<file path="config.mk">
export PLATFORM = asap7
export DESIGN_NAME = decode_issue_ctrl
export DESIGN_NICKNAME = d
export VERILOG_FILES = /design/src/rtl/decode_ctrl_pkg.sv /design/src/rtl/instr_fifo.sv /design/src/rtl/decode_issue_ctrl.sv
export SDC_FILE = /design/constraint.sdc
export NUM_CORES = 1
export LEC_CHECK = 0
export BUFFER_PORTS_ARGS = -buffer_cell BUFx2_ASAP7_75t_R
export CAP_MARGIN = 10
export CORE_MARGIN = 2.5
export CORE_UTILIZATION = 30
export CORNER = TC
export CTS_CLUSTER_SIZE = 40
export DETAILED_ROUTE_END_ITERATION = 10
export SETUP_SLACK_MARGIN = 20.0
export SLEW_MARGIN = 10
export SYNTH_ARGS = -nofsm -noshare
export SYNTH_HDL_FRONTEND = slang
export SYNTH_SLANG_ARGS = --single-unit
</file>
<file path="constraint.sdc">
# times in ps, capacitances in fF
create_clock -name clk -period 310 [get_ports clk]
set_input_delay 77.5 -clock clk [delete_from_list [all_inputs] [get_ports clk]]
set_output_delay 77.5 -clock clk [all_outputs]
set_load 5 [all_outputs]
</file>
<file path="src/rtl/decode_ctrl_pkg.sv">
// Shared types and widths for the decode issue controller.
//   INSTR_W / NPC_W : instruction word and next-PC widths
//   ENTRY_W         : width of one buffered {instr, npc} pair
//   dec_state_e     : issue-controller FSM state
package decode_ctrl_pkg;

    localparam int INSTR_W = 16;
    localparam int NPC_W   = 16;
    localparam int ENTRY_W = INSTR_W + NPC_W;

    typedef enum logic [1:0] {
        IDLE  = 2'd0,
        RUN   = 2'd1,
        HOLD  = 2'd2,
        FLUSH = 2'd3
    } dec_state_e;

endpackage

</file>
<file path="src/rtl/instr_fifo.sv">
// Instruction buffer: DEPTH entries of {instr, npc}, head read combinationally.
//   clk, rst   : clock, async active-low reset (pointers and count only)
//   clr        : synchronous clear of pointers and count
//   push/wdata : write wdata at the tail
//   pop        : advance the head
//   rdata      : current head entry
//   count      : occupancy, 0..DEPTH
module instr_fifo
    import decode_ctrl_pkg::*;
#(
    parameter int DEPTH = 4
) (
    input  logic                    clk,
    input  logic                    rst,
    input  logic                    clr,
    input  logic                    push,
    input  logic                    pop,
    input  logic [ENTRY_W-1:0]      wdata,
    output logic [ENTRY_W-1:0]      rdata,
    output logic [$clog2(DEPTH):0]  count
);

    localparam int PW = $clog2(DEPTH);
    localparam int CW = PW + 1;
    localparam logic [PW-1:0] PTR_ONE = PW'(1);
    localparam logic [CW-1:0] CNT_ONE = CW'(1);

    logic [ENTRY_W-1:0] mem [DEPTH];
    logic [PW-1:0]      wr_ptr;
    logic [PW-1:0]      rd_ptr;

    // DEPTH is a power of two, so pointers wrap naturally.
    always_ff @(posedge clk or negedge rst) begin
        if (!rst) begin
            wr_ptr <= '0;
            rd_ptr <= '0;
            count  <= '0;
        end else if (clr) begin
            wr_ptr <= '0;
            rd_ptr <= '0;
            count  <= '0;
        end else begin
            if (push) wr_ptr <= wr_ptr + PTR_ONE;
            if (pop)  rd_ptr <= rd_ptr + PTR_ONE;
            if (push && !pop)
                count <= count + CNT_ONE;
            else if (pop && !push)
                count <= count - CNT_ONE;
        end
    end

    // Storage is deliberately left unreset; occupancy alone defines validity.
    always_ff @(posedge clk) begin
        if (push && !clr)
            mem[wr_ptr] <= wdata;
    end

    assign rdata = mem[rd_ptr];

endmodule

</file>
<file path="src/rtl/decode_issue_ctrl.sv">
// Decode issue controller: buffers fetched {instr, npc} pairs and issues them
// in order to decode, one per cycle, honouring stall and flush.
//   clk, rst                      : clock, async active-low reset
//   fetch_valid/instr/npc         : word offered by fetch
//   fetch_ready                   : buffer can accept a word this cycle
//   stall                         : decode cannot take a new instruction
//   flush                         : redirect; drop everything buffered
//   instr_dout, npc_in            : registered word presented to decode
//   enable_decode                 : one-cycle strobe marking a new word
//   count                         : buffer occupancy
//
// state | meaning
// IDLE  | buffer empty
// RUN   | words buffered, issuing when not stalled
// HOLD  | words buffered, decode stalled
// FLUSH | one cycle after a flush; fetch blocked
module decode_issue_ctrl
    import decode_ctrl_pkg::*;
#(
    parameter int DEPTH = 4
) (
    input  logic                    clk,
    input  logic                    rst,
    input  logic                    fetch_valid,
    input  logic [INSTR_W-1:0]      fetch_instr,
    input  logic [NPC_W-1:0]        fetch_npc,
    output logic                    fetch_ready,
    input  logic                    stall,
    input  logic                    flush,
    output logic [INSTR_W-1:0]      instr_dout,
    output logic [NPC_W-1:0]        npc_in,
    output logic                    enable_decode,
    output logic [$clog2(DEPTH):0]  count
);

    localparam int CW = $clog2(DEPTH) + 1;
    localparam logic [CW-1:0] FULL_CNT = CW'(DEPTH);
    localparam logic [CW-1:0] ONE_CNT  = CW'(1);

    dec_state_e         state;
    dec_state_e         state_nxt;
    logic               push;
    logic               issue;
    logic [ENTRY_W-1:0] head;

    instr_fifo #(.DEPTH(DEPTH)) u_fifo (
        .clk   (clk),
        .rst   (rst),
        .clr   (flush),
        .push  (push),
        .pop   (issue),
        .wdata ({fetch_instr, fetch_npc}),
        .rdata (head),
        .count (count)
    );

    always_ff @(posedge clk or negedge rst) begin
        if (!rst)
            state <= IDLE;
        else
            state <= state_nxt;
    end

    always_comb begin
        state_nxt = state;
        if (flush) begin
            state_nxt = FLUSH;
        end else begin
            unique case (state)
                IDLE:  if (push) state_nxt = RUN;
                RUN: begin
                    if (stall)
                        state_nxt = HOLD;
                    else if (issue && count == ONE_CNT && !push)
                        state_nxt = IDLE;
                end
                HOLD:  if (!stall) state_nxt = RUN;
                FLUSH: state_nxt = IDLE;
                default: state_nxt = IDLE;
            endcase
        end
    end

    // fetch_ready ignores a same-cycle pop so a full buffer never chains
    // push readiness through the issue path.
    always_comb begin
        fetch_ready = (count < FULL_CNT) && (state != FLUSH);
        push        = fetch_valid && fetch_ready && !flush;
        issue       = (state == RUN) && (count != '0) && !stall && !flush;
    end

    always_ff @(posedge clk or negedge rst) begin
        if (!rst) begin
            enable_decode <= 1'b0;
            instr_dout    <= '0;
            npc_in        <= '0;
        end else begin
            enable_decode <= issue;
            if (issue) begin
                instr_dout <= head[ENTRY_W-1:NPC_W];
                npc_in     <= head[NPC_W-1:0];
            end
        end
    end

endmodule

</file>
Word level (Yosys, flattened, before mapping)
Memory sizes are Yosys's and may differ from the RTL's. A register that Yosys moved wholly into a read port is not among the register bits.
Index checks and enable logic that the tools add are counted.
{"block": "word_totals", "n_memories": 1, "ff_bits": 10, "out_inout_bits": 37, "ram_bits": 128, "elab_cells": 56}
{"memory": "u_fifo.mem", "words": 4, "width": 32, "read_ports": 1, "rd_ports_with_merged_regs": 1, "write_ports": 1, "line_no": "instr_fifo.sv:28", "rtl": "logic [ENTRY_W-1:0] mem [DEPTH];"}
{"block": "classes", "reduce_logical": 22, "addsub": 4, "n_eq_ne": 8, "magnitude_cmp": 1, "muxes": 15}
{"operator": "two-way mux 2 bit", "count": 9}
{"operator": "logical AND 1 bit", "count": 11}
{"operator": "two-way mux 3 bit", "count": 3}
{"operator": "one-hot mux 2 bit (4 select lines)", "count": 1}
{"operator": "nonzero test 3 bit", "count": 2}
{"operator": "logical NOT 1 bit", "count": 5}
{"operator": "adder 2 x 1 -> 2 bit, second input constant", "count": 2}
{"operator": "== test 2 bit, second input constant", "count": 2}
{"operator": "inequality test 4 bit, second input constant", "count": 1}
{"operator": "nonzero test 2 bit", "count": 2}
{"operator": "adder 3 x 1 -> 3 bit, second input constant", "count": 1}
{"operator": "== test 3 x 1 -> 1 bit, second input constant", "count": 1}
{"operator": "< comparator 3 bit, second input constant", "count": 1}
{"operator": "inequality test 3 x 2 -> 1 bit, second input constant", "count": 1}
{"operator": "inequality test 3 bit, second input constant", "count": 1}
{"operator": "AND reduction 3 bit", "count": 1}
{"operator": "subtractor 3 x 1 -> 3 bit, second input constant", "count": 1}
{"operator": "== test 2 x 1 -> 1 bit, second input constant", "count": 1}
{"operator": "logical NOT 2 bit", "count": 1}
{"operator": "two-way mux 1 bit", "count": 2}
{"operator": "inequality test 2 bit, second input constant", "count": 1}

Logic depth before layout (Yosys ltp)
Gate-level depths: netlist of the first run.
{"block": "logic_depth", "word_depth": 10, "ltp_mapped": 8, "mapped_depth_nobuf": 5}

Modules after synthesis
From an unflattened synthesis of the first run, not the netlist that was laid out.
{"block": "unflattened", "cells_unflattened": 863, "area_unflattened_um2": 112.995}
{"mod": "instr_fifo", "cells_per_inst": 705, "instances": 1, "area_each_um2": 89.754}
{"mod": "decode_issue_ctrl", "cells_per_inst": 158, "instances": 1, "area_each_um2": 23.241}

Least setup slack after synthesis of the first run
Ideal clock, no wire load.
{"block": "synth_path", "path_type": "input-to-reg", "start": "input flush", "end": "register u_fifo.rd_ptr[1]", "path_stages": 7, "setup_ps": 21.4, "t_arrival_ps": 251.0, "path_slack_ps": 37.6, "required_time_ps": 288.6, "path_cell_list": "BUFx6f > OR2x2 > OR4x1 > BUFx6f > BUFx6f > OAI21x1 > AND3x1"}
{"block": "synth_between", "elab_chain_cells": 3}
{"element": "start, declared", "line_no": "decode_issue_ctrl.sv:29", "rtl": "input logic flush,"}
{"element": "logical NOT 1 bit", "line_no": "decode_issue_ctrl.sv:89", "rtl": "issue = (state == RUN) && (count != '0) && !stall && !flush;"}
{"element": "logical AND 1 bit", "line_no": "decode_issue_ctrl.sv:89"}
{"element": "nonzero test 2 bit (no line)"}
{"element": "end signal, assigned", "line_no": "instr_fifo.sv:44", "rtl": "if (pop) rd_ptr <= rd_ptr + PTR_ONE;"}
{"element": "end, declared", "line_no": "instr_fifo.sv:30", "rtl": "logic [PW-1:0] rd_ptr;"}
Parallel ways exist; a longest one is shown, timed or not.
A chain may end at the register's enable or synchronous reset.

Worst setup path after layout of the first run
{"block": "layout_path", "start": "register state[0]", "end": "output fetch_ready"}
{"block": "layout_between", "elab_chain_cells": 2}
{"element": "start, declared", "line_no": "decode_issue_ctrl.sv:40", "rtl": "dec_state_e state;"}
{"element": "start signal, assigned", "line_no": "decode_issue_ctrl.sv:61", "rtl": "state <= state_nxt;"}
{"element": "inequality test 2 bit", "line_no": "decode_issue_ctrl.sv:87", "rtl": "fetch_ready = (count < FULL_CNT) && (state != FLUSH);"}
{"element": "logical AND 1 bit", "line_no": "decode_issue_ctrl.sv:87"}
{"element": "end, declared", "line_no": "decode_issue_ctrl.sv:27", "rtl": "output logic fetch_ready,"}
No other way between the ends.

==> impl.org, run 1 <==
** Die
- Initial standard-cell utilization of the core :: 30.7%
- The floorplan has 70 rows.
- Core Area :: 363 sq um
- Vertical die dimension :: 24.3 um
- Num ports :: 74
- Horiz. Die Dim :: 24.3 um
- The die covers 590 sq um.

** Route
- Detail-routed net length per standard cell :: 2.09 um
- Routed M2 length :: 1000 um
- TritonRoute pass-1 iters :: 4
- For this block, the routed nets add up to 2280 um of wire.
- Dividing the detail-routed via count by the number of cells gives 6.53.
- Vias :: 7,112
- Antenna Nets Post-Route :: 0
- Starting DRT DRC Count :: 163
- In the detailed route, the total length drawn on M4 is 180 um.
- After detailed routing, the M3 layer carries 989 um of wire.
- In the routed design, unresolved DRC markers number 0.

** Finish
- Of the cells placed in the final design, the portion with a size suffix greater than 1 is 29.7%.
- 0 antenna diodes ended up in the layout.
- Relative to the synthesized area, the layout overhead comes to 13.6%.
- At the end of the flow, the number of nets in the layout was 974.
- At the end of the flow the core is filled with cells to 34.9%.
- The layout has 1,779 filler cells.
- In the final layout, flip-flops and latches occupy 53.2 sq um.
- In the final layout, the multi-input gates occupy 47.0 sq um.
- Final design instance area without fill :: 127 sq um

** STA
- The number of pins with negative max-slew slack in the final report came to 0.
- The tightest hold path in the finished design has a slack of 14.0 ps.
- Derived from the worst setup path, the maximum achievable clock frequency is 3.42 GHz.
- Clock skew on the completed layout was measured at 6.51 ps.
- For the pin with the worst max-slew slack, the measured transition is 137 ps.
- Minimum clock period :: 293 ps
- Setup violations remaining at the end of the flow were counted as 0.
- Measured against its own limit, the worst slew margin works out to 57.3%.
- The final-report hold violation count came to 0.
- After routing, the total negative slack on setup checks comes to 0 ps.
- The final critical path takes up 94.4% of the cycle.
- Setup repair after global routing could not meet its margin everywhere.

** Global route
- First-pass GRT wire length :: 3430 um
- For this run, global-route usage on M2 was measured as 10.6%.
- Summed over all layers, the global routing overflow is 0.
- Entering global routing, the biggest net connects 132 pins.
- M4 track utilization from global routing :: 1.93%
- Across every metal layer, demand over resource in global routing totals 4.58%.
- In this run the most used layer during global routing was M2.
- Via count of the first global-routing pass :: 6,196
- For this run, global-route usage on M3 was measured as 8.27%.

** CTS
- Clock tree from TritonCTS :: done
- The tree is rooted in a BUFx4_ASAP7_75t_R.
- Maximum clock path buffer count :: 2
- Number of buffers added by the clock tree synthesis step :: 17
- Clock tree sinks :: 170
- The clock reaches the later pin of the worst-skew pair after 85 ps.
- After clock tree synthesis, the clock-pin slew on the worst setup and hold paths is 22 ps.
- Clock H-tree levels :: 4

** Power
- Pint :: 1.67 mW
- In this run the power density over the cells is 18,900 mW/mm^2.
- Leakage :: 107 nW
- Sw Pwr :: 0.725 mW
- Sequential Power Share :: 45.3%
- The worst-case IR drop observed on VDD is 4.83 mV.
- Combinational power share :: 28.9%
- Clock power share :: 25.8%
- Switching portion of total power :: 30.2%

** Yosys
- DFFHQNx1_ASAP7_75t_R takes more of the synthesized area than any other cell.
- For this run, the number of Yosys warnings is 1.
- FF+latch count, synth :: 170
- Yosys top cell area share :: 33.5%
- Yosys attributes the largest share of cell area to DFFHQNx1_ASAP7_75t_R (33%), DFFASRHQNx1_ASAP7_75t_R (14%), NOR2x1_ASAP7_75t_R (7.8%).
- The synthesized netlist occupies a cell area of 112 sq um.
- Sequential area share after synthesis :: 47.7%
- Post-Syn Instances :: 833
- Dividing the synthesized area by the synthesized cell count gives 0.134 sq um.
- Distinct cell type count after synthesis :: 30

** Placed design
- Cell Area, Placed :: 119 sq um
- HPWL after detailed placement :: 1450 um
- Buffers on Ports :: 73
- Routability-driven placement finished with a final weighted congestion of 0.513.

** Setup path
- The worst setup path is of the register to output port kind.
- Along the worst path, the maximum fanout reaches 2.
- Endpoint class of the critical path :: output port
- Category of the worst setup path launch point :: register
- Data required, critical path :: 233 ps
- Data on the critical path arrives at its endpoint at 215 ps.

** Run status
- The run finished with clean final reports.

** Worst hold path
- The tightest min-delay check is of the input pin to register type.

** Job
- The tool flagged a number of max-cap violations equal to 0.
==> final timing paths <==
path                                   startpoint                 to  slack (ps)  cells past startpoint
min in group asynchronous                     rst         npc_in[12]          18                      2
max in group asynchronous                     rst     instr_dout[10]         213                      3
worst max-delay path                     state[0]        fetch_ready          17                      3
worst min register to register  u_fifo.mem[3][14]  u_fifo.mem[3][14]          65                      2
worst max register to register           state[0]  u_fifo.mem[2][28]          30                      6
worst min-delay path               fetch_instr[5]  u_fifo.mem[2][21]          14                      2
==> timing repair <==
item	4_1_cts	5_1_grt
pin swaps	1	1
setup buffers	5	3
hold endpoints to repair	0	1
hold buffers	0	1
gates resized for setup	6	12
cloned	0	1
endpoints found under the setup margin	4	26
==> power by group through the flow <==
stage,clock network (mW),logic [mW],registers [mW]
6_report,0.619,0.694,1.09
5_1_grt,0.645,0.738,1.10
4_1_cts,0.626,0.703,1.09
3_5_place_dp,0,0.696,1.11
3_3_place_gp,0,0.694,1.11
2_1_floorplan,0,0.563,1.10
==> flip-flops by register name, indices dropped and copies added, names as in the netlist <==
register,cells
enable_decode,1
instr_dout,16
npc_in,16
state,2
u_fifo.count,3
u_fifo.mem,128
u_fifo.rd_ptr,2
u_fifo.wr_ptr,2
==> metal layers <==
layer	vias up	part of all wire, %
M1	2879	-
M2	3916	44
M3	256	43
M4	61	7.9
M5	0	4.6
M6	0	0
M7	-	0
==> placed cells by master, fill, tap and decap left out, types with 18 or more instances in the layout <==
cell type / n
DFFHQNx1_ASAP7_75t_R: 128
INVx1_ASAP7_75t_R: 105
NAND2x1_ASAP7_75t_R: 98
BUFx10_ASAP7_75t_R: 20
AO21x1_ASAP7_75t_R: 96
NOR2x1_ASAP7_75t_R: 99
BUFx2_ASAP7_75t_R: 73
OA211x2_ASAP7_75t_R: 66
BUFx3_ASAP7_75t_R: 18
OR3x1_ASAP7_75t_R: 34
TIEHIx1_ASAP7_75t_R: 42
OA21x2_ASAP7_75t_R: 67
DFFASRHQNx1_ASAP7_75t_R: 42
==> Yosys cell counts <==
master                   count
OA31x2_ASAP7_75t_R           1
AO31x2_ASAP7_75t_R           1
BUFx3_ASAP7_75t_R           15
OA211x2_ASAP7_75t_R         66
INVx2_ASAP7_75t_R            1
OR5x1_ASAP7_75t_R            1
AND3x1_ASAP7_75t_R           5
AOI21x1_ASAP7_75t_R          1
OR4x1_ASAP7_75t_R            6
DFFASRHQNx1_ASAP7_75t_R     42
BUFx6f_ASAP7_75t_R          13
DFFHQNx1_ASAP7_75t_R       128
XNOR2x2_ASAP7_75t_R          1
TIEHIx1_ASAP7_75t_R          1
AND2x2_ASAP7_75t_R           3
INVx1_ASAP7_75t_R          108
OR2x2_ASAP7_75t_R            2
AND4x1_ASAP7_75t_R           3
BUFx2_ASAP7_75t_R           27
XNOR2x1_ASAP7_75t_R          1
NAND2x1_ASAP7_75t_R         98
OR3x1_ASAP7_75t_R           34
AO21x1_ASAP7_75t_R          96
AND5x1_ASAP7_75t_R           2
XOR2x2_ASAP7_75t_R           1
OAI21x1_ASAP7_75t_R          3
AO221x1_ASAP7_75t_R          2
NOR2x1_ASAP7_75t_R          99
OA21x2_ASAP7_75t_R          67
BUFx12f_ASAP7_75t_R          5
==> area by class of cell <==
class	instances	share of cell area, %
sequential	170	42.0
multi-input combinational	493	37.1
timing repair buffer	104	7.40
clock buffer	23	3.97
inverter	109	3.83
tap	140	3.22
tie	42	1.45
clock inverter	8	0.978
==> cells by family (layout without fill, tap and decap cells) <==
kind of cell    Yosys count  count (layout)  synth area share, %
other cells               1              42               0.0392
compound gates          237             237                 21.6
simple gates            253             253                 20.0
buf+inv                 169             244                 10.1
xor+xnor                  3               3                0.444
flops                   170             170                 47.7
==> worst max-delay path, stage by stage, from the launching register on <==
cell	delay, ps
DFFASRHQNx1_ASAP7_75t_R	68
NOR2x1_ASAP7_75t_R	23
NOR2x1_ASAP7_75t_R	13
BUFx3_ASAP7_75t_R	25
==> through the flow <==
stage               power (mW)  instances  worst slack (ps)
floorplan                 1.66        874              37.6
CTS                       2.42       1084              14.4
global route              2.48       1089              5.42
detailed placement        1.81       1048              16.5
finish                    2.40       1089              17.3
global placement          1.80       1048              16.4
Power figures use the tool's default switching activity.
==> inputs of run 2 (changes only) <==
==> constraint.sdc (replaced) <==
# times in ps, capacitances in fF
create_clock -name clk -period 300 [get_ports clk]
set_input_delay 75 -clock clk [delete_from_list [all_inputs] [get_ports clk]]
set_output_delay 75 -clock clk [all_outputs]
set_load 5 [all_outputs]
==> impl.org, run 2 (synthesized netlist as in run 1, its figures left out) <==
** Run status
- Result of the run :: completed

** Route
- The pre-antenna-repair detailed-routing pass consisted of 4 iterations.
- Number of DRC violations after detailed routing :: 0
- Once detail routing completed, the nets flagged for antenna violations numbered 0.
- The detailed router placed 7,197 vias in this run.
- For this block, the routed nets add up to 2330 um of wire.
- Detail-routed net length per standard cell :: 2.11 um
- After the first detailed-routing iteration, the DRC count stood at 98.
- In the routed layout, each cell is associated on average with a via count of 6.51.

** Setup path
- Along the worst path, the maximum fanout reaches 2.
- Category of the worst setup path launch point :: register
- The worst register-to-register path has a depth of 6.
- On the critical path the largest part of the delay comes from flip-flops.
- The endpoint identified for the worst register-to-register timing path is u_fifo.mem[3][2].
- In this run the register-to-register setup slack is 12 ps.
- Cell with the most instances on the worst path :: NOR2x1_ASAP7_75t_R
- Slowest cell on the critical path :: DFFASRHQNx1_ASAP7_75t_R
- The worst setup path is of the register to output port kind.
- Endpoint class of the critical path :: output port
- Crit Reg-Reg Startpoint :: state[0]
- The number of buffers and inverters on the critical path is 1.
- Data required, critical path :: 225 ps
- On the worst path, the slowest cell contributes a delay of 68 ps.
- Data on the critical path arrives at its endpoint at 219 ps.
- The signal on the critical path passes through NOR2x1, NOR2x1, BUFx3.

** STA
- Number of hold violations in the final report :: 0
- Worst-case clock skew :: 8.86 ps
- The number of pins with negative max-slew slack in the final report was 0.
- Setup repair after global routing could not meet its margin everywhere.
- Final setup violation count :: 0
- For the pin with the worst max-slew slack, the measured transition is 102 ps.
- After layout, the worst path uses 97.9% of the clock period.
- Tightest slew margin relative to the limit :: 68.0%
- Max Fclk :: 3.41 GHz
- The routed design could run at a clock period as short as 294 ps.
- Final hold analysis gives a worst-case slack of 11.2 ps.

** Placed design
- GP Congestion :: 0.515
- Including well taps, the total number of placed cells is 1,054.
- Port buffering added 73 buffers.
- The HPWL after detailed placement is 1470 um.

** Finish
- From synthesis to final layout, the design area changed by 16.3%.
- Leading cell types in the layout, fill and taps excluded :: DFFHQNx1_ASAP7_75t_R (128), INVx1_ASAP7_75t_R (105), NOR2x1_ASAP7_75t_R (99)
- The repair_antennas step left the layout with diodes totalling 0.
- Number of filler cells placed in the layout :: 1,721
- Commonest non-fill, non-tap cell in the layout :: DFFHQNx1_ASAP7_75t_R
- Registers take 53.2 sq um.
- Once layout is complete, the cells apart from fillers number 1,105.
- Total number of nets in the final design :: 989
- Share of layout cells above drive strength 1 :: 32.6%
- Largest registers :: u_fifo.mem: 128 flops, instr_dout: 16 flops, npc_in: 16 flops
- The register with the most flip-flops in the layout has 128 of them.
- Most flops, register :: u_fifo.mem
- Combined area of the multi-input logic cells :: 47.9 sq um
- For this run, the share of the core covered by cells in the final layout is 35.7%.

** Die
- Standard-cell row count :: 70
- Die outline area :: 590 sq um
- Vertical die dimension :: 24.3 um
- Num ports :: 74
- Horiz. Die Dim :: 24.3 um
- Initial standard-cell utilization of the core :: 30.7%
- Core Area :: 363 sq um

** CTS
- Clock H-tree levels :: 4
- Clock transition at the registers of the reported paths :: 20 ps
- Maximum clock path buffer count :: 2
- Worst skew pair latency :: 88 ps
- The clock drives 170 sinks.
- Number of buffers added by the clock tree synthesis step :: 17
- TritonCTS built the clock tree.
- In this run the clock root is driven by a BUFx4_ASAP7_75t_R.

** Global route
- For this run, the total global-route usage over all layers was measured as 4.61%.
- Pin count of the biggest net entering global routing :: 53
- Via count of the first global-routing pass :: 6,337
- The total overflow left after global routing is 0.
- The first global-routing pass estimated 3430 um of wire.

** Power
- Sw Pwr :: 0.777 mW
- The share of total power dissipated in combinational logic is 29.5%.
- VDD IR-drop max :: 4.97 mV
- Switching portion of total power :: 31.7%
- Leakage :: 114 nW
- Internal power comes to 1.68 mW.
- Clock power share :: 24.7%
- Sequential Power Share :: 45.9%
- Summing internal, switching and leakage power gives 2.45 mW.
- For this design the ratio of total power to cell area is 18,900 mW/mm^2.

** Job
- The tool flagged a number of max-cap violations equal to 0.

** Worst hold path
- Counting instances, the worst hold path has a depth of 2.
- The path with the worst hold slack has its endpoint at state[1].
- The worst hold path belongs to the class input pin to register.
- The worst hold path begins at stall.
## run 2: cell type report
class / instances / share of cell area, %
clock inverter: 12 / 1.74
clock buffer: 20 / 3.11
sequential: 170 / 41.1
inverter: 109 / 3.74
tap: 140 / 3.15
multi-input combinational: 493 / 36.9
tie: 42 / 1.42
timing repair buffer: 119 / 8.88
## run 2: power groups by stage
stage	logic (mW)	registers [mW]	clock network (mW)
2_1_floorplan	0.581	1.14	0
3_3_place_gp	0.716	1.15	0
3_5_place_dp	0.719	1.15	0
4_1_cts	0.730	1.13	0.613
5_1_grt	0.769	1.13	0.633
6_report	0.724	1.12	0.605
## run 2: per-stage QoR
stage | setup WS (ps) | setup TNS (ps) | cell area (sq um)
after floorplan | 30.1 | 0 | 113
after global placement | 12.8 | 0 | 120
after detailed placement | 13.4 | 0 | 120
after CTS | 6.52 | 0 | 127
after global routing | -3.56 | -3.56 | 130
final | 6.37 | 0 | 130
## run 2: worst max-delay path by stage
stage                       end     start  depth (start not counted)
2_1_floorplan  u_fifo.rd_ptr[1]     flush                          7
3_3_place_gp    u_fifo.count[1]     flush                          6
3_5_place_dp    u_fifo.count[1]     flush                          6
4_1_cts             fetch_ready  state[0]                          3
5_1_grt             fetch_ready  state[0]                          3
6_report            fetch_ready  state[0]                          3
## run 2: what timing repair did
action	4_1_cts	5_1_grt
setup buffers	8	7
hold buffers	1	0
pin swaps	1	16
cloned	0	3
endpoints found under the setup margin	6	117
resized for setup	13	46
hold endpoints to repair	6	0
## run 2: metal layers
layer	vias up	GRT usage, %	routed length [um]
M1	2910	-	-
M2	3949	10.7	994
M3	279	8.41	1050
M4	59	1.85	189
M5	0	1.67	100
M6	0	0	0
M7	-	0	0
==> inputs of run 3 (changes only) <==
--- a/config.mk
+++ b/config.mk
@@ -8,10 +8,11 @@
 export BUFFER_PORTS_ARGS = -buffer_cell BUFx2_ASAP7_75t_R
 export CAP_MARGIN = 10
 export CORE_MARGIN = 2.5
-export CORE_UTILIZATION = 30
+export CORE_UTILIZATION = 60
 export CORNER = TC
 export CTS_CLUSTER_SIZE = 40
 export DETAILED_ROUTE_END_ITERATION = 10
+export PLACE_DENSITY = 0.82
 export SETUP_SLACK_MARGIN = 20.0
 export SLEW_MARGIN = 10
 export SYNTH_ARGS = -nofsm -noshare
==> impl.org, run 3 (synthesized netlist as in run 1, its figures left out) <==
** STA
- Worst-margin pin slew :: 199 ps
- Number of hold violations in the final report :: 0
- Setup repair after global routing missed its margin :: yes
- Setup violations remaining at the end of the flow were counted as 0.
- The final critical path takes up 95.5% of the cycle.
- The tightest hold path in the finished design has a slack of 14.0 ps.
- The number of pins with negative max-slew slack in the final report is 0.
- Timing would allow up to 3.49 GHz.
- Setup TNS :: 0 ps
- Headroom to the max-slew limit came out at 37.7%.
- For the final database, setup skew stands at 6.88 ps.
- Minimum clock period :: 287 ps

** CTS
- The clock drives 170 sinks.
- CTS Hold Buffers Added :: 0
- After clock tree synthesis, the clock-pin slew on the worst setup and hold paths is 17 ps.
- TritonCTS created 17 clock buffers.
- TritonCTS built the clock tree.
- No sink is reached through more buffers than the 2 on the longest clock path.
- Clk Tree Root Cell :: BUFx4_ASAP7_75t_R
- Worst skew pair latency :: 86 ps
- Clock H-tree levels :: 4

** Route
- Dividing the detail-routed via count by the number of cells gives 6.85.
- Detail-routed net length per standard cell :: 1.99 um
- After detailed routing, the M3 layer carries 1010 um of wire.
- TritonRoute pass-1 iters :: 4
- Final routed wirelength across all metal layers :: 2100 um
- In the routed design, unresolved DRC markers number 0.
- In the final routing, the length of wire on M2 measures 791 um.
- Starting DRT DRC Count :: 217
- After detailed routing, the M4 layer carries 226 um of wire.
- Antenna Nets Post-Route :: 0
- The routed layout has 7,208 vias.

** Finish
- Relative to the synthesized area, the layout overhead comes to 13.3%.
- Flip-flop count of the largest register, all copies and words added :: 128
- The library cell used most frequently in the layout, excluding fill and tap cells, is DFFHQNx1_ASAP7_75t_R.
- ANT cells :: 0
- In the layout the commonest cells are DFFHQNx1_ASAP7_75t_R (128), INVx1_ASAP7_75t_R (105), NOR2x1_ASAP7_75t_R (99).
- After filler insertion, the fill cell instance count of the layout stands at 888.
- Total number of nets in the final design :: 978
- Largest registers :: u_fifo.mem: 128 flops, instr_dout: 16 flops, npc_in: 16 flops
- Share of layout cells above drive strength 1 :: 31.0%
- Most flops, register :: u_fifo.mem

** Worst hold path
- In this run the most critical hold path is launched from fetch_instr[8].
- Min-delay worst type :: input pin to register

** Placed design
- In this run the tool buffered the top-level ports with 73 buffer cells.
- Summed over all nets, the half-perimeter wirelength after detailed placement is 1320 um.
- At the end of routability-driven placement, the weighted congestion stood at 0.523.

** Die
- Measured along the y axis, the die boundary spans 18.6 um.
- Horiz. Die Dim :: 18.6 um
- Standard-cell row count :: 49
- The floorplan step defined a die boundary enclosing 347 sq um.
- Initial standard-cell utilization of the core :: 62.2%
- Core Area :: 179 sq um
- Num ports :: 74

** Setup path
- The worst register-to-register path begins at u_fifo.count[2].
- The worst register-to-register path has a setup slack of 13 ps.
- Category of the worst setup path launch point :: register
- Startpoint of the worst setup timing path :: u_fifo.count[2]
- Path type of the worst setup path :: register to register
- In this run the worst setup path terminates at u_fifo.count[0].
- In this run the worst path has a maximum fanout of 12.
- Endpoint class of the critical path :: register
- At the worst endpoint, the arrival time is 367 ps.
- STA puts the critical path data required time at 380 ps.
- Capture point of the worst reg-to-reg path :: u_fifo.count[0]
- Length in cells of the worst reg-to-reg path :: 6

** Run status
- Result of the run :: completed

** Global route
- Pin count of the biggest net entering global routing :: 132
- After global routing the overflow that remains totals 0.
- The first global-routing pass estimated 3180 um of wire.
- Across every metal layer, demand over resource in global routing totals 7.03%.
- Via count of the first global-routing pass :: 6,500

** Power
- The worst-case IR drop observed on VDD is 7.42 mV.
- Overall power of the completed layout :: 2.47 mW
- Leakage :: 111 nW
- For this design the ratio of total power to cell area is 19,500 mW/mm^2.

** Job
- Max-cap violations in this run came to 0.
-- run 3: layout make-up --
cell class	instances	area [sq um]	area share, %
Sequential cell	170	53.2	42.1
Multi-Input combinational cell	493	47.5	37.6
Timing Repair Buffer	108	10.2	8.07
Inverter	109	4.86	3.84
Clock buffer	22	4.83	3.82
Tap cell	98	2.86	2.26
Tie cell	42	1.84	1.45
Clock inverter	10	1.09	0.865
-- run 3: repair_timing --
| action | in CTS | in global routing |
|---|---|---|
| pin swaps | 0 | 4 |
| endpoints found under the hold margin | 0 | 0 |
| gates cloned | 0 | 4 |
| resized for setup | 12 | 21 |
| setup endpoints to repair | 4 | 88 |
| setup buffers | 7 | 3 |
-- run 3: report_power, final --
part           switching (mW)  internal [mW]  leakage, nW
sequential              0.129           1.00         35.8
clock                   0.263          0.354         8.35
combinational           0.358          0.364         66.4
total                   0.750           1.72          111
-- run 3: per-layer routing --
metal  track usage, %  up-vias  share of wire [%]
M1                  -     2888                  -
M2               15.5     3873                 38
M3               13.9      390                 48
M4               2.93       57                 11
M5               1.93        0                3.1
M6                  0        0                  0
M7                  0        -                  0
-- run 3: worst max-delay path, stage by stage, from the launching register on --
cell                     delay (ps)
DFFASRHQNx1_ASAP7_75t_R          68
BUFx3_ASAP7_75t_R                30
AND3x1_ASAP7_75t_R               18
OR4x1_ASAP7_75t_R                56
BUFx2_ASAP7_75t_R                47
AND2x2_ASAP7_75t_R               31
AO221x1_ASAP7_75t_R              29
-- run 3: stage by stage --
stage          setup WS, ps  utilization (%)  instance area (sq um)  instances
6_report               13.5             70.5                    126       1052
5_1_grt                4.92             70.5                    126       1052
4_1_cts                14.8             69.5                    125       1045
3_5_place_dp           14.9             65.7                    118       1006
3_3_place_gp           17.9             65.7                    118       1006
2_1_floorplan          30.1                -                    113        874
-- run 3: how the worst min path moves through the flow --
stage	endpoint	cells after the start
6_report	u_fifo.mem[1][24]	2
3_5_place_dp	u_fifo.mem[3][3]	2
4_1_cts	u_fifo.mem[0][22]	2
5_1_grt	u_fifo.mem[1][25]	2
2_1_floorplan	enable_decode	0
3_3_place_gp	u_fifo.mem[3][16]	2
